===== src/rtl/fp16_pkg.sv =====
// Shared definitions for the 16-bit floating-point ALU stages.
// Holds field widths, the normaliser state encoding and the packed word layout.
package fp16_pkg;

    localparam int EXP_W   = 5;
    localparam int MAN_W   = 10;
    localparam int EXP_MAX = 31;

    typedef enum logic [1:0] {
        IDLE,
        NORM,
        DONE
    } state_t;

    typedef struct packed {
        logic             sign;
        logic [EXP_W-1:0] exp;
        logic [MAN_W-1:0] frac;
    } fp16_t;

endpackage


===== src/rtl/fp16_pack.sv =====
// Combinational packing of sign, exponent and fraction into a half-precision word.
// Overflow forces infinity; underflow forces signed zero; the flags are mutually exclusive.
module fp16_pack
    import fp16_pkg::*;
#(
    parameter int EXP_W = fp16_pkg::EXP_W,
    parameter int MAN_W = fp16_pkg::MAN_W
) (
    input  logic                   s,
    input  logic [EXP_W-1:0]       e,
    input  logic [MAN_W-1:0]       frac,
    input  logic                   ovf,
    input  logic                   unf,
    output logic [EXP_W+MAN_W:0]   word
);

    logic [EXP_W-1:0] exp_bits;
    logic [MAN_W-1:0] frac_bits;

    // Infinity sets every exponent bit; both special cases clear the fraction.
    generate
        for (genvar gi = 0; gi < EXP_W; gi++) begin : g_exp
            assign exp_bits[gi] = ovf | (e[gi] & ~unf);
        end
        for (genvar gi = 0; gi < MAN_W; gi++) begin : g_frac
            assign frac_bits[gi] = frac[gi] & ~ovf & ~unf;
        end
    endgenerate

    assign word = {s, exp_bits, frac_bits};

endmodule


===== src/rtl/fp_normalize.sv =====
// Iterative normalise-and-pack stage: one normalisation decision per clock,
// then a registered half-precision result held on a valid/ready handshake.
module fp_normalize
    import fp16_pkg::*;
#(
    parameter int EXP_W = fp16_pkg::EXP_W,
    parameter int MAN_W = fp16_pkg::MAN_W
) (
    input  logic                 clk,
    input  logic                 rst,
    input  logic                 sr,
    input  logic [EXP_W-1:0]     e5,
    input  logic [MAN_W+1:0]     mf,
    input  logic                 in_valid,
    output logic                 in_ready,
    output logic [EXP_W+MAN_W:0] result,
    output logic                 overflow,
    output logic                 underflow,
    output logic                 out_valid,
    input  logic                 out_ready
);

    localparam logic [EXP_W-1:0] E_MAX = '1;
    localparam logic [EXP_W-1:0] E_ONE = EXP_W'(1);

    state_t               state_reg, state_next;
    logic                 s_reg, s_next;
    logic [EXP_W-1:0]     e_reg, e_next;
    logic [MAN_W+1:0]     m_reg, m_next;
    logic                 ovf_reg, ovf_next;
    logic                 unf_reg, unf_next;
    logic [EXP_W-1:0]     e_inc;
    logic [EXP_W+MAN_W:0] pack_word;
    logic [EXP_W+MAN_W:0] result_reg;
    logic                 overflow_reg, underflow_reg, out_valid_reg;

    assign e_inc = e_reg + E_ONE;

    always_ff @(posedge clk or posedge rst) begin
        if (rst) begin
            state_reg <= IDLE;
        end else begin
            state_reg <= state_next;
        end
    end

    always_comb begin
        state_next = state_reg;
        s_next     = s_reg;
        e_next     = e_reg;
        m_next     = m_reg;
        ovf_next   = ovf_reg;
        unf_next   = unf_reg;
        case (state_reg)
            IDLE: begin
                if (in_valid) begin
                    s_next     = sr;
                    e_next     = e5;
                    m_next     = mf;
                    ovf_next   = 1'b0;
                    unf_next   = 1'b0;
                    state_next = NORM;
                end
            end
            NORM: begin
                if (e_reg == E_MAX) begin
                    ovf_next   = 1'b1;
                    state_next = DONE;
                end else if (m_reg == '0) begin
                    // Clearing the exponent makes the normal packing path emit signed zero.
                    e_next     = '0;
                    state_next = DONE;
                end else if (e_reg == '0) begin
                    unf_next   = 1'b1;
                    state_next = DONE;
                end else if (m_reg[MAN_W+1]) begin
                    m_next     = m_reg >> 1;
                    e_next     = e_inc;
                    ovf_next   = (e_inc == E_MAX);
                    state_next = DONE;
                end else if (m_reg[MAN_W]) begin
                    state_next = DONE;
                end else begin
                    m_next = m_reg << 1;
                    if (e_reg == E_ONE) begin
                        unf_next   = 1'b1;
                        state_next = DONE;
                    end else begin
                        e_next = e_reg - E_ONE;
                    end
                end
            end
            DONE: begin
                if (out_valid_reg && out_ready) begin
                    state_next = IDLE;
                end
            end
            default: state_next = IDLE;
        endcase
    end

    always_ff @(posedge clk or posedge rst) begin
        if (rst) begin
            s_reg   <= 1'b0;
            e_reg   <= '0;
            m_reg   <= '0;
            ovf_reg <= 1'b0;
            unf_reg <= 1'b0;
        end else begin
            s_reg   <= s_next;
            e_reg   <= e_next;
            m_reg   <= m_next;
            ovf_reg <= ovf_next;
            unf_reg <= unf_next;
        end
    end

    fp16_pack #(
        .EXP_W (EXP_W),
        .MAN_W (MAN_W)
    ) u_pack (
        .s    (s_reg),
        .e    (e_reg),
        .frac (m_reg[MAN_W-1:0]),
        .ovf  (ovf_reg),
        .unf  (unf_reg),
        .word (pack_word)
    );

    // The first DONE cycle registers the packed word; it is then frozen until accepted.
    always_ff @(posedge clk or posedge rst) begin
        if (rst) begin
            result_reg    <= '0;
            overflow_reg  <= 1'b0;
            underflow_reg <= 1'b0;
            out_valid_reg <= 1'b0;
        end else if (state_reg == DONE) begin
            if (!out_valid_reg) begin
                result_reg    <= pack_word;
                overflow_reg  <= ovf_reg;
                underflow_reg <= unf_reg;
                out_valid_reg <= 1'b1;
            end else if (out_ready) begin
                out_valid_reg <= 1'b0;
            end
        end
    end

    assign in_ready  = (state_reg == IDLE);
    assign result    = result_reg;
    assign overflow  = overflow_reg;
    assign underflow = underflow_reg;
    assign out_valid = out_valid_reg;

endmodule

===== config.mk =====
export PLATFORM = asap7
export DESIGN_NAME = fp_normalize
export DESIGN_NICKNAME = d
export VERILOG_FILES = /design/src/rtl/fp16_pkg.sv /design/src/rtl/fp16_pack.sv /design/src/rtl/fp_normalize.sv
export SDC_FILE = /design/constraint.sdc
export NUM_CORES = 1
export LEC_CHECK = 0
export ABC_AREA = 1
export BUFFER_PORTS_ARGS = -buffer_cell BUFx2_ASAP7_75t_R
export CAP_MARGIN = 20
export CORE_MARGIN = 1.2
export CORE_UTILIZATION = 58
export CORNER = BC
export CTS_CLUSTER_SIZE = 14
export DETAILED_ROUTE_END_ITERATION = 16
export GPL_TIMING_DRIVEN = 0
export PLACE_DENSITY = 0.82
export SYNTH_ARGS = -nofsm -noshare
export SYNTH_HDL_FRONTEND = slang
export SYNTH_SLANG_ARGS = --single-unit

===== constraint.sdc =====
# times in ps, capacitances in fF
create_clock -name clk -period 260 [get_ports clk]
set_input_delay 52 -clock clk [delete_from_list [all_inputs] [get_ports clk]]
set_output_delay 52 -clock clk [all_outputs]
set_load 5 [all_outputs]

Word level (Yosys, flattened, before mapping)
Cells that the tools add are included.
Storage, ports and cells
  logic and storage cells: 119
  output and inout port bits: 20
  bits of input ports: 22
  register bits: 41
Cells by class
  reduce and logical (&&, ||, !) cells: 13
  add/sub/neg operators: 2
  muxes and demuxes: 39
  eq/ne operators: 21
  bitwise operators: 33
Operators with widths (number)
  $mux W12: 4
  $mux W5: 7
  $and A1 B1 Y1: 25
  $ne A3 B3 Y1 const B: 8
  $pmux W12 S2: 1
  $mux W11: 2
  $mux W2: 8
  $mux W1: 13
  $logic_not A12 Y1: 1
  $reduce_and A6 Y1: 2
  $eq A5 B5 Y1 const B: 2
  $ne A2 B2 Y1 const B: 5
  $pmux W5 S2: 1
  $reduce_and A5 Y1: 2
  $ne A4 B4 Y1 const B: 2
  $ne A7 B7 Y1 const B: 1
  $reduce_and A7 Y1: 1
  $pmux W2 S3: 1
  $add A5 B1 Y5 const B: 1
  $eq A5 B1 Y1 const B: 1
  $logic_not A5 Y1: 1
  $or A1 B1 Y1: 5
  $sub A5 B1 Y5 const B: 1
  $pmux W1 S2: 2
  other kinds (8): 11

Depth between registers and ports, before layout
  word-level depth: 8
  gate-level depth with buffers: 10
  mapped depth without buffers: 8

Modules after synthesis
Synthesis repeated with hierarchy kept, for this count alone.
Second synthesis, totals
  cell total of the unflattened synthesis: 348
  area total of the unflattened synthesis: 44.775 µm²
Modules (own cells, without submodules)
  fp_normalize: area an instance 41.291 µm², cells each 313, seq. area each 15.542 µm², times used 1
  fp16_pack: area an instance 3.485 µm², cells each 35, seq. area each 0.000 µm², times used 1

Least setup slack after synthesis
No wires, ideal clock.
  path kind: reg2reg
  start point: register e_reg[1]
  end point: register e_reg[3]
  buffers on the path: 1
  period minus slack after synthesis: 209.3 ps
  slack: 50.7 ps
  data required time: 244.9 ps
  stages on the path, launching flop included: 10
  library setup time: 15.1 ps
  arrival time: 194.2 ps
  path through: DFFASRHQNx1 NAND2x2 NOR2x2 NAND2x2 NOR2x2 INVx2 OAI21x1 OR2x2 BUFx6f OAI21x1
On the way
  cells in the longest elaborated chain, start to end: 8
  elaborated cells between the ends (all ways): 16
  those cells by class: add/sub: 2; eq/ne: 5; mux: 7; reduce/logical: 2
RTL lines
  start: declaration: line fp_normalize.sv:28  | logic [EXP_W-1:0] e_reg, e_next;
  start signal: assignment: line fp_normalize.sv:111  | e_reg <= e_next;
  $sub A5 B1 Y5: line fp_normalize.sv:89  | e_next = e_reg - E_ONE;
  $mux W5: line fp_normalize.sv:85  | if (e_reg == E_ONE) begin
  $mux W5: line fp_normalize.sv:81  | end else if (m_reg[MAN_W]) begin
  $mux W5: line fp_normalize.sv:76  | end else if (m_reg[MAN_W+1]) begin
  $mux W5: line fp_normalize.sv:73  | end else if (e_reg == '0) begin
  $mux W5: line fp_normalize.sv:69  | end else if (m_reg == '0) begin
  $mux W5: line fp_normalize.sv:66  | if (e_reg == E_MAX) begin
  $pmux W5 S2: line fp_normalize.sv:54  | case (state_reg)
Parallel ways exist; a longest one is shown, timed or not. The select of a mux whose other input is x is not followed.
A chain may end at the register's enable or synchronous reset.

Worst setup path after layout
  start point: register e_reg[1]
  end point: register e_reg[0]
On the way
  cells in the longest elaborated chain, start to end: 3
  elaborated cells between the ends (all ways): 7
  those cells by class: eq/ne: 5; reduce/logical: 2
RTL lines (line)
  $eq A5 B1 Y1, or another cell as far along: fp_normalize.sv:85
  $ne A4 B4 Y1 (no source line), or another cell as far along
  $reduce_and A6 Y1 (no source line) *
Mark *: on every way between the ends. The rest lies on a longest branch, timed or not.

==> impl_metrics.ini <==
[status]
outcome = complete, no violations

[floorplan]
core-area_um2 = 67.4
ios = 42
chipWidth_um = 10.8
start_util_pct = 60.3
dieArea_um2 = 116
row_count = 30
die_y_um = 10.8

[yosys]
yosysSeqAreaShare_pct = 38.2
synthDistinctLibCells = 27
syn-cell-area_um2 = 40.6
synthArstFlopShare_pct = 100
yosysWarningCount = 1
synthDominantCellAreaShare_pct = 38.2
synth-seq-cells = 41
ys.flop_type = DFFASRHQNx1
syn_inst = 304
syn_area_per_cell_um2 = 0.134
yosys-top-cells-area = DFFASRHQNx1 38%, NOR2x1 7.7%, AO21x1 6.0%
synth_top_area_cell = DFFASRHQNx1

[worst_setup_path]
r2r_cells = 9
critical_path_class = reg2reg
r2r_end = e_reg[0]$_DFFE_PP0P_
path_depth = 9
cp_slowest_cell = DFFASRHQNx1
cp.arrival_ps = 261
worst_ep_required_time_ps = 291
cp-endpoint = e_reg[0]$_DFFE_PP0P_
cp_cell_sequence = NAND2x2 -> NOR2x2 -> NAND2x2 -> NOR2x2 -> INVx2 -> OAI21x1 -> OR2x2 -> BUFx6f -> OAI21x1
critical_path.top_delay_family = simple AND/OR/NAND/NOR gates
worstSetupStartpointType = register
path_max_fanout = 6
reg2reg_from = e_reg[1]$_DFFE_PP0P_
critPathBufInv = 2
reg2reg_slack_ps = 30
cpPeakStageDelay_ps = 68
cp-end-kind = register
crit_start = e_reg[1]$_DFFE_PP0P_

[clock_network]
cts_tree = built
clock-sinks = 41
cts.clk_slew.worst_paths_ps = 30
cts_htree_levels = 2
cts_inserted_buffers = 5
cts_setup_buffers = 0
clockBufferDepth = 2
ctsHoldBuffers = 0
clk_latency_ps = 41
clockRootBuffer = BUFx2
cts_resized = 0

[drt]
vias = 2937
drtIter0Drc = 62
final_antenna_net_count = 0
routed_wl_um = 797
drc = 0
vias_per_cell = 6.45
wire_per_inst_um = 1.75
drt-pass1-iter-count = 3

[power]
p_per_area_nw_per_um2 = 37300
clock_power_share_pct = 9.1
net-switching-power_mw = 0.902
peakVddDrop_v = 0.00846
power_mw = 1.82
p_sw_share_pct = 49.7
p_leak_nw = 22.8
p_int_mw = 0.914
seq_power_share_pct = 27.6
comb_power_share_pct = 63.3

[grt]
grt_remaining_overflow = 0
gr-usage-all-layers_pct = 8.75
grt_pass1_wl_um = 1300
grt_max_degree = 22
grt_pass1_vias = 2789

[cells_and_area]
drive_above_1_share_pct = 25.1
regArea_um2 = 15.5
fin_nets = 416
area.growth.synth_to_final_pct = 19.7
largest_reg_flops = 16
fillCellCount = 374
multi_input_area_um2 = 21.5
antenna_cells = 0
final_cells = 455

[sta]
maxSlewHeadroom_pct = 81.8
rsz0062_at_grt = no
fmax_mhz = 4340
whs_ps = 21.7
setup_viol = 0
tns_ps = 0
finalHoldViolCount = 0
skew_ps = 4.17
drv_slew = 0
max_slew.worst_pin.slew_ps = 58.1
period_share_pct = 88.6
timing.final.crit_period_ps = 230

[placed_design]
hpwl_um = 617
place_congestion = 0.558
place_inst = 447
portBuffers = 41

[flow_run]
maxCapViolations = 0

[min_path]
hold_class = in2reg
[metrics by stage]
| step | utilization (%) | instance area (µm²) | worst slack [ps] |
|---|---|---|---|
| floorplan | - | 42.4 | 50.7 |
| global placement | 70.0 | 47.1 | 34.3 |
| detailed placement | 70.8 | 47.7 | 31.5 |
| CTS | 72.2 | 48.6 | 32.4 |
| global route | 72.2 | 48.6 | 22.8 |
| finish | 72.2 | 48.6 | 29.6 |
[worst reg2reg max path, stage delays in order, from the launching register on]
cell,delay [ps]
DFFASRHQNx1,68
NAND2x2,23
NOR2x2,17
NAND2x2,16
NOR2x2,12
INVx2,10
OAI21x1,22
OR2x2,27
BUFx6f,15
OAI21x1,10
[power by group through the flow]
stage	sequential [mW]	clock (mW)	combinational (mW)
finish	0.501	0.165	1.15
global route	0.508	0.173	1.20
CTS	0.501	0.166	1.15
detailed placement	0.508	0	1.14
global placement	0.507	0	1.13
floorplan	0.499	0	0.986
[cells in the mapped netlist, types with 2 or more instances]
cell type and number:
OA22x2 9, AND3x1 16, BUFx6f 4, BUFx2 9, INVx2 5, AND2x2 7, AO21x1 28, XOR2x2 4
NOR2x2 3, OAI21x1 20, AOI21x1 17, NAND3x1 6, NAND2x1 26, NOR2x1 36, DFFASRHQNx1 41, NOR3x1 12
BUFx3 2, INVx1 43, NAND2x2 3, AOI22x1 6
[cell families (layout without fill, tap and decap cells)]
kind of cell,Yosys count,in the layout,share of synthesized area [%]
xor gates and xnor gates,4,4,1.58
buffers and inverters,63,114,8.82
DFF,41,41,38.2
other,1,41,0.108
and+or+nand+nor,112,112,28.3
AOI/OAI and AO/OA,83,83,23.0
[cell usage in the layout (no fill, tap or decap)]
cell,count
BUFx12,2
AOI22x1,6
AOI21x1,17
AO21x1,28
INVx4,1
OAI21x1,20
OA21x2,1
BUFx12f,1
TIEHIx1,41
NOR2x2,3
DFFASRHQNx1,41
XOR2x2,4
BUFx16f,1
BUFx3,2
AND3x1,16
NAND3x1,6
OR2x2,1
NOR3x1,12
NAND2x2,3
NOR2x1,36
INVx2,5
AO32x1,1
OA22x2,9
NAND2x1,26
INVx1,43
AOI211x1,1
AND2x2,7
BUFx2,55
BUFx6f,4
AND4x1,1
OR4x1,1
[layout make-up]
class | count | area share [%]
multi-input combinational | 199 | 44.2
sequential | 41 | 32.0
clock inverter | 1 | 0.180
inverter | 48 | 4.47
tie | 41 | 3.69
tap | 60 | 3.60
buffer | 15 | 2.91
clock buffer | 7 | 1.71
timing repair buffer | 43 | 7.34
[per-layer routing]
layer	vias to the layer above	GRT usage [%]	part of all wire, %	routed length (µm)
M7	-	0	0	0
M6	0	0	0	0
M5	0	2.37	3.1	25
M4	24	2.32	11	89
M3	184	17.9	50	395
M2	1604	19.9	36	287
M1	1125	-	-	-
[worst min path at each step]
stage	startpoint	endpoint	slack, ps	cells past startpoint
final	e5[1]	e_reg[1]$_DFFE_PP0P_	22	3
after global routing	e5[1]	e_reg[1]$_DFFE_PP0P_	20	3
after CTS	e5[1]	e_reg[1]$_DFFE_PP0P_	22	3
after detailed placement	result[13]$_DFFE_PP0P_	result[13]$_DFFE_PP0P_	40	1
after global placement	result[10]$_DFFE_PP0P_	result[10]$_DFFE_PP0P_	39	1
after floorplan	ovf_reg$_DFFE_PP0P_	ovf_reg$_DFFE_PP0P_	38	1
Note: power is estimated with default switching activity, not from simulation.
